File: src/rtl/uart_alu_ctrl_pkg.sv
// Shared state encoding and default widths for the UART <-> ALU sequencer.
package uart_alu_ctrl_pkg;

  localparam int NB_DATA_DEFAULT = 8;
  localparam int NB_OP_DEFAULT   = 6;

  typedef enum logic [2:0] {
    GET_A   = 3'd0,
    GET_B   = 3'd1,
    GET_OP  = 3'd2,
    LOAD    = 3'd3,
    WAIT_TX = 3'd4
  } state_e;

endpackage

File: src/rtl/uart_alu_ctrl_timer.sv
// Inter-byte timeout counter: clear has priority, counts while enabled and
// flags expiry on its last count, then wraps to zero.
module uart_alu_ctrl_timer #(
  parameter int TIMEOUT_CYCLES = 1000000
)(
  input  logic i_clk,
  input  logic i_rst_n,
  input  logic i_clear,
  input  logic i_enable,
  output logic o_expire
);

  localparam int            CW   = (TIMEOUT_CYCLES > 1) ? $clog2(TIMEOUT_CYCLES) : 1;
  localparam logic [CW-1:0] LAST = CW'(TIMEOUT_CYCLES - 1);

  logic [CW-1:0] count_q, count_d;

  // A byte arriving in the expiry cycle must win, so clear masks the flag.
  assign o_expire = i_enable & ~i_clear & (count_q == LAST);

  always_comb begin
    count_d = count_q;
    if (i_clear) begin
      count_d = '0;
    end else if (i_enable) begin
      count_d = (count_q == LAST) ? '0 : count_q + CW'(1);
    end
  end

  always_ff @(posedge i_clk or negedge i_rst_n) begin
    if (!i_rst_n) begin
      count_q <= '0;
    end else begin
      count_q <= count_d;
    end
  end

endmodule

File: src/rtl/uart_alu_ctrl.sv
// Collects A, B, opcode from the UART Rx, feeds the ALU and hands the result
// to the UART Tx. Optional inter-byte timeout: define UART_ALU_CTRL_TIMEOUT_EN.
module uart_alu_ctrl
  import uart_alu_ctrl_pkg::*;
#(
  parameter int NB_DATA        = NB_DATA_DEFAULT,
  parameter int NB_OP          = NB_OP_DEFAULT,
  parameter int TIMEOUT_CYCLES = 1000000
)(
  input  logic               i_clk,
  input  logic               i_rst_n,
  input  logic [NB_DATA-1:0] i_rx_data,
  input  logic               i_rx_done,
  input  logic [NB_DATA-1:0] i_alu_result,
  input  logic               i_tx_done,
  output logic [NB_DATA-1:0] o_alu_a,
  output logic [NB_DATA-1:0] o_alu_b,
  output logic [NB_OP-1:0]   o_alu_op,
  output logic [NB_DATA-1:0] o_tx_data,
  output logic               o_tx_start,
  output logic               o_busy,
  output logic               o_drop,
  output logic               o_timeout
);

  state_e             state_q, state_d;
  logic               rx_done_q;
  logic [NB_DATA-1:0] alu_a_q, alu_a_d, alu_b_q, alu_b_d, tx_data_q, tx_data_d;
  logic [NB_OP-1:0]   alu_op_q, alu_op_d;
  logic               tx_start_q, tx_start_d, drop_q, drop_d, timeout_q, timeout_d;
  logic               rx_ev, tmr_expire;

  // Rx may hold done high for a whole baud tick; only its rising edge counts.
  assign rx_ev = i_rx_done & ~rx_done_q;

`ifdef UART_ALU_CTRL_TIMEOUT_EN
  logic tmr_en;
  assign tmr_en = (state_q == GET_B) || (state_q == GET_OP);

  uart_alu_ctrl_timer #(
    .TIMEOUT_CYCLES(TIMEOUT_CYCLES)
  ) u_timer (
    .i_clk    (i_clk),
    .i_rst_n  (i_rst_n),
    .i_clear  (rx_ev),
    .i_enable (tmr_en),
    .o_expire (tmr_expire)
  );
`else
  logic unused_timeout_cfg;
  assign unused_timeout_cfg = (TIMEOUT_CYCLES != 0);
  assign tmr_expire         = 1'b0;
`endif

  always_comb begin
    state_d    = state_q;
    alu_a_d    = alu_a_q;
    alu_b_d    = alu_b_q;
    alu_op_d   = alu_op_q;
    tx_data_d  = tx_data_q;
    tx_start_d = 1'b0;
    drop_d     = 1'b0;
    timeout_d  = 1'b0;
    case (state_q)
      GET_A: begin
        if (rx_ev) begin
          alu_a_d = i_rx_data;
          state_d = GET_B;
        end
      end
      GET_B: begin
        if (rx_ev) begin
          alu_b_d = i_rx_data;
          state_d = GET_OP;
        end else if (tmr_expire) begin
          timeout_d = 1'b1;
          state_d   = GET_A;
        end
      end
      GET_OP: begin
        if (rx_ev) begin
          alu_op_d = i_rx_data[NB_OP-1:0];
          state_d  = LOAD;
        end else if (tmr_expire) begin
          timeout_d = 1'b1;
          state_d   = GET_A;
        end
      end
      LOAD: begin
        tx_data_d  = i_alu_result;
        tx_start_d = 1'b1;
        drop_d     = rx_ev;
        state_d    = WAIT_TX;
      end
      WAIT_TX: begin
        // A byte coinciding with tx_done opens the next frame instead of dropping.
        if (i_tx_done && rx_ev) begin
          alu_a_d = i_rx_data;
          state_d = GET_B;
        end else if (i_tx_done) begin
          state_d = GET_A;
        end else begin
          drop_d = rx_ev;
        end
      end
      default: state_d = GET_A;
    endcase
  end

  always_ff @(posedge i_clk or negedge i_rst_n) begin
    if (!i_rst_n) begin
      state_q    <= GET_A;
      rx_done_q  <= 1'b0;
      alu_a_q    <= '0;
      alu_b_q    <= '0;
      alu_op_q   <= '0;
      tx_data_q  <= '0;
      tx_start_q <= 1'b0;
      drop_q     <= 1'b0;
      timeout_q  <= 1'b0;
    end else begin
      state_q    <= state_d;
      rx_done_q  <= i_rx_done;
      alu_a_q    <= alu_a_d;
      alu_b_q    <= alu_b_d;
      alu_op_q   <= alu_op_d;
      tx_data_q  <= tx_data_d;
      tx_start_q <= tx_start_d;
      drop_q     <= drop_d;
      timeout_q  <= timeout_d;
    end
  end

  assign o_alu_a    = alu_a_q;
  assign o_alu_b    = alu_b_q;
  assign o_alu_op   = alu_op_q;
  assign o_tx_data  = tx_data_q;
  assign o_tx_start = tx_start_q;
  assign o_busy     = (state_q == LOAD) || (state_q == WAIT_TX);
  assign o_drop     = drop_q;
  assign o_timeout  = timeout_q;

endmodule
File: config.mk
export PLATFORM = ihp-sg13g2
export DESIGN_NAME = uart_alu_ctrl
export DESIGN_NICKNAME = d
export VERILOG_FILES = /design/src/rtl/uart_alu_ctrl_pkg.sv /design/src/rtl/uart_alu_ctrl_timer.sv /design/src/rtl/uart_alu_ctrl.sv
export SDC_FILE = /design/constraint.sdc
export NUM_CORES = 1
export LEC_CHECK = 0
export ABC_AREA = 0
export BUFFER_PORTS_ARGS = -buffer_cell sg13g2_buf_1
export CORE_MARGIN = 20
export CORE_UTILIZATION = 39
export CTS_CLUSTER_SIZE = 5
export DETAILED_ROUTE_END_ITERATION = 8
export MAX_ROUTING_LAYER = Metal4
export PLACE_DENSITY = 0.65
export SYNTH_ARGS = -nofsm -noshare
export SYNTH_HDL_FRONTEND = slang
export SYNTH_SLANG_ARGS = --single-unit
File: constraint.sdc
create_clock -name i_clk -period 2.7 [get_ports i_clk]
set_clock_uncertainty 0.2 [all_clocks]
set_input_delay 0.27 -clock i_clk [delete_from_list [all_inputs] [get_ports i_clk]]
set_output_delay 0.27 -clock i_clk [all_outputs]
set_load 0.02 [all_outputs]
==> results of run 1 <==
-- final timing paths --
path	startpoint	endpoint	slack, ns
max in group asynchronous	i_rst_n	o_alu_a[0]	1.52
max reg2reg	state_q[0]	o_alu_a[1]	1.32
max	i_rx_done	o_alu_a[1]	1.03
min reg2reg	o_alu_b[1]	o_alu_b[1]	0.12
min in group i_clk	i_alu_result[1]	o_tx_data[1]	0.04
min	i_rst_n	rx_done_q	0.04
-- kinds of logic (layout without fill, tap and decap cells) --
logic type | count (synthesis) | count (layout) | share of synthesized area (%)
flip-flops | 36 | 36 | 67.74
AND/OR/NAND/NOR | 15 | 15 | 6.620
other | 1 | 1 | 0.2787
AO/OA/AOI/OAI | 4 | 4 | 1.533
buffers and inverters | 6 | 75 | 2.230
multiplexers | 31 | 31 | 21.60
-- per-layer routing --
| layer | share of wire, % | global-route usage, % | routed length (um) |
|---|---|---|---|
| Metal2 | 50 | 11.26 | 2414 |
| Metal3 | 50 | 8.319 | 2373 |
| Metal4 | 0 | 0 | 0 |
| Metal5 | 0 | - | 0 |
-- flip-flops by register name, indices dropped and copies added, names as in the netlist --
name and cells:
o_alu_a 8, o_alu_b 8, o_tx_data 8, o_alu_op 6
state_q 3, o_drop 1, o_tx_start 1, rx_done_q 1
-- cell usage in the layout, fill, tap and decap left out --
master         instances
buf_4                  9
tielo                  1
and2_1                 1
a21o_1                 1
nand2b_2               1
nand2b_1               4
nor3_2                 1
mux2_1                31
a21oi_1                1
or3_2                  1
dfrbpq_1              36
nor4_2                 1
buf_1                 59
inv_1                  6
o21ai_1                2
nor2b_1                1
nor2_1                 1
nand3_1                1
nand3b_1               2
dlygate4sd3_1          1
or2_1                  1
-- stage by stage --
stage / util, % / hold slack (ns) / setup slack, ns
3_5_place_dp: 48.67 / 0.1088 / 1.137
3_3_place_gp: 48.67 / 0.1061 / 1.200
6_report: 51.42 / 0.03714 / 1.028
5_1_grt: 51.42 / 0.01632 / 0.9389
4_1_cts: 51.42 / 0.02644 / 1.012
2_1_floorplan: - / 0.1022 / 1.502
-- power by group --
part	internal (mW)	switching, mW	total [mW]
clock	0.126	0.118	0.245
combinational	0.248	0.287	0.535
sequential	1.06	0.0835	1.14
-- layout make-up --
class | count | area, um2
clock buffer | 9 | 130.6
clock inverter | 4 | 21.77
inverter | 2 | 10.89
multi-input combinational | 50 | 774.7
fill | 337 | 2979
timing repair buffer | 60 | 444.5
tie | 1 | 7.258
sequential | 36 | 1764
==> results.ini, run 1 <==
[run_status]
status = finished clean

[sta]
slew_headroom_pct = 78.81
tns_ns = 0
drv_fanout = 0
max_clock_freq_mhz = 598.1
slew_violations = 0
hold_viol = 0
fin_crit_sh_pct = 61.92
rsz0062_at_grt = false
tightest_slew_ns = 0.5312
setup_viol = 0
fin_crit_ns = 1.672

[yosys]
yosysMostFrequentCell = dfrbpq_1
synth_area_leaders = dfrbpq_1 (68%), mux2_1 (22%), nand2b_1 (1.4%), nand3b_1 (0.98%), buf_8 (0.91%)
synth_nets = 113
yosysTopAreaCell = dfrbpq_1
synth-seq-area-share_pct = 67.74
synth.distinct_cells = 21
synth_top_area_share_pct = 67.74
postSynthRegisterBits = 36
ys_warn_count = 1
synth_area_per_cell_um2 = 28.00
ys_top_cells_by_count = dfrbpq_1 (36), mux2_1 (31), nand2b_1 (4)
synth_flop_cell = dfrbpq_1
synthCells = 93
syn_area_um2 = 2604

[routing]
num_vias = 908
postRouteAntennaNets = 0
drt-initial-drc-count = 36
wl_per_cell_um = 29.56
dr.pass1.iters = 3
vias_per_cell = 5.605
drc = 0
wl_um = 4788

[clocking]
cts_buffer_depth = 2
ctsHoldBuffers = 1
clk_pin_slew_worst_paths_ns = 0.04
cts_tree = built
clk_root_buffer_cell = buf_4
cts_setup_buffers = 0
htree_num_levels = 3
cts_sinks = 36
cts_repair_resize_count = 0
cts_buffers = 9
clkLatencyLatePin_ns = 0.22

[setup_path]
cp_top_family = simple AND/OR/NAND/NOR gates
crit_path_top_delay_cell = nand3_1
critPathMaxStageDelay_ns = 0.45
r2r_cells = 4
path_max_fanout = 8
crit_chain = dlygate4sd3_1, buf_1, nor2b_1, nand3_1, mux2_1
cp.depth = 5
worstSetupPathType = in -> reg
required_ns = 2.59
endpoint_kind = flop
crit_buf_inv = 2
worstPathArrival_ns = 1.57
worst_setup_path_start_kind = input port

[global_routing]
grt.total_usage_pct = 6.696
grt_pass1_vias = 1074
globalRouteOverflowTotal = 0
grt_pass1_wl_um = 7394
grt_max_degree = 9
grt_antenna_before_repair = 0

[floorplan]
die-area_um2 = 14810
start_util_pct = 42.46
rows = 20
dieWidth_um = 121.7
coreArea_um2 = 6133
dieHeight_um = 121.7
io_pins = 54
taps = 0

[finish]
nNetsFinal = 180
finalNonFillerCells = 162
drive_gt1_share_pct = 8.025
antennaDiodeCount = 0
syn2layout_area_growth_pct = 21.12
finish.instance_area_um2 = 3153

[min_path]
hp-class = in -> async

[placement]
gp_congestion = 0.6716
place_area_um2 = 2985
dp_cells = 148
dp_hpwl_um = 3748
numPortBuffers = 52

[power_and_ir_drop]
vdd_ir_drop_max_uv = 3411
power.density_nw_per_um2 = 609.8
p_leak_nw = 202.5
power_mw = 1.923

[job]
drv_cap = 0

Note: power is estimated with default switching activity, not from simulation.
==> run 2, diff against run 1 <==
==> constraint.sdc (replaced) <==
create_clock -name i_clk -period 1.54 [get_ports i_clk]
set_clock_uncertainty 0.2 [all_clocks]
set_input_delay 0.154 -clock i_clk [delete_from_list [all_inputs] [get_ports i_clk]]
set_output_delay 0.154 -clock i_clk [all_outputs]
set_load 0.02 [all_outputs]
==> results.ini, run 2 (synthesis gave the netlist of run 1 again) <==
[run_status]
status = finished clean

[setup_path]
critPathMaxStageDelay_ns = 0.34  ; -0.11 ns
required_ns = 1.44  ; -1.15 ns
worstPathArrival_ns = 1.30  ; -0.27 ns
crit_path_top_delay_cell = dlygate4sd3_1
cp.depth = 6  ; +1
worstSetupPathType = in -> reg
cp_top_family = buffers and inverters
crit_chain = dlygate4sd3_1, buf_1, nor2b_1, nand3_1, buf_1, mux2_1
endpoint_kind = flop
path_max_fanout = 8  ; unchanged
crit_top_cell = buf_1
worst_setup_path_start_kind = input port
crit_buf_inv = 3  ; +1
r2r_cells = 5  ; +1

[routing]
num_vias = 982  ; +8.1%
drt-initial-drc-count = 24  ; -33%
vias_per_cell = 5.280  ; -5.8%
wl_per_cell_um = 26.92  ; -8.9%
drc = 0  ; unchanged
postRouteAntennaNets = 0  ; unchanged
dr.pass1.iters = 3  ; unchanged
wl_um = 5008  ; +4.6%

[floorplan]
io_pins = 54  ; unchanged
dieHeight_um = 121.7  ; unchanged
dieWidth_um = 121.7  ; unchanged
rows = 20  ; unchanged
coreArea_um2 = 6133  ; unchanged
die-area_um2 = 14810  ; unchanged
start_util_pct = 42.46  ; unchanged
taps = 0  ; unchanged

[power_and_ir_drop]
power_mw = 3.407  ; +77%
p_leak_nw = 187.6  ; -7.4%
power.density_nw_per_um2 = 975.1  ; +60%
vdd_ir_drop_max_uv = 15770  ; +360%

[placement]
dp_hpwl_um = 3793  ; +1.2%
numPortBuffers = 52  ; unchanged
pre_cts_ws_ns = 0.2656  ; -0.8710 ns
gp_congestion = 0.6640  ; -1.1%

[global_routing]
grt_antenna_before_repair = 0  ; unchanged
grt.total_usage_pct = 7.041  ; +0.34 points
grt_pass1_wl_um = 7898  ; +6.8%
grt_max_degree = 9  ; unchanged
globalRouteOverflowTotal = 0  ; unchanged
grt_pass1_vias = 1180  ; +9.9%

[min_path]
hp-class = reg -> reg
min_path_cells = 1

[clocking]
cts_tree = built
clkLatencyLatePin_ns = 0.22  ; about the same
cts_buffers = 9  ; unchanged
htree_num_levels = 3  ; unchanged
clk_pin_slew_worst_paths_ns = 0.04  ; about the same
cts_repair_resize_count = 0  ; unchanged
cts_sinks = 36  ; unchanged
clk_root_buffer_cell = buf_4
cts_buffer_depth = 2  ; unchanged

[finish]
nNetsFinal = 204  ; +13%
final_common_cell = buf_1
seq_area_um2 = 1764  ; unchanged
multi_input_area_um2 = 774.7  ; unchanged
drive_gt1_share_pct = 8.065  ; +0.040 points
nFillCells = 321  ; -4.7%
antennaDiodeCount = 0  ; unchanged
syn2layout_area_growth_pct = 34.22
final_core_util_pct = 56.98  ; +5.6 points
layout_common_cells = buf_1 (63), dfrbpq_1 (36), mux2_1 (31)

[sta]
setup_viol = 0  ; unchanged
tns_ns = 0  ; unchanged
worst_slack_ns = 0.1338  ; -0.8942 ns
max_clock_freq_mhz = 711.1
slew_violations = 0  ; unchanged
hold_viol = 0  ; unchanged
rsz0062_at_grt = false
tightest_slew_ns = 0.3133  ; -0.2179 ns
slew_headroom_pct = 87.51  ; +8.7 points
fin_crit_sh_pct = 91.31
drv_fanout = 0  ; unchanged
fin_crit_ns = 1.406

[job]
drv_cap = 0  ; unchanged

run 2: changes by cell type in the layout (fill, tap and decap cells not counted):
| cell | delta |
|---|---|
| dlygate4sd3_1 | +18 |
| buf_1 | +4 |
| buf_2 | +2 |
run 2: timing repair:
action                                 CTS  global route
setup buffers                            0             0
endpoints found under the hold margin   34             0
hold buffers                            19             0
run 2: area by class of cell:
| type | instances | area share (%) |
|---|---|---|
| multi-input combinational | 50 | 22.17 |
| timing repair buffer | 84 | 22.48 |
| clock inverter | 4 | 0.6231 |
| tie | 1 | 0.2077 |
| clock buffer | 9 | 3.738 |
| inverter | 2 | 0.3115 |
| sequential | 36 | 50.47 |
run 2: metal layers:
| layer | share of wire, % | track usage, % | vias up | wire length, um |
|---|---|---|---|---|
| Metal1 | - | - | 539 | - |
| Metal5 | 0 | - | - | 0 |
| Metal4 | 0 | 0 | 0 | 0 |
| Metal3 | 48 | 8.493 | 0 | 2402 |
| Metal2 | 52 | 12.17 | 443 | 2606 |
run 2: per-stage QoR:
| stage | std cells | instance area (um2) | hold slack (ns) |
|---|---|---|---|
| finish | 186 | 3495 | 0.1164 |
| global route | 186 | 3495 | 0.1291 |
| CTS | 186 | 3495 | 0.1198 |
| global placement | 154 | 3032 | 0.07266 |
| floorplan | 93 | 2604 | -0.01377 |
| detailed placement | 154 | 3032 | 0.07508 |
run 2: final timing paths:
kind                            slack, ns        start          end
worst max-delay path                 0.13    i_rx_done   o_alu_a[5]
worst min-delay path                 0.12  o_alu_op[1]  o_alu_op[1]
max in group asynchronous            0.42      i_rst_n   o_alu_a[5]
worst max register to register       0.28   state_q[0]   o_alu_a[5]
worst min register to register       0.12  o_alu_op[1]  o_alu_op[1]
min in group asynchronous            0.36      i_rst_n       o_drop
run 2: power breakdown:
part	internal, mW	switching (mW)	total [mW]
clock	0.221	0.207	0.429
sequential	1.86	0.150	2.01
combinational	0.463	0.508	0.971
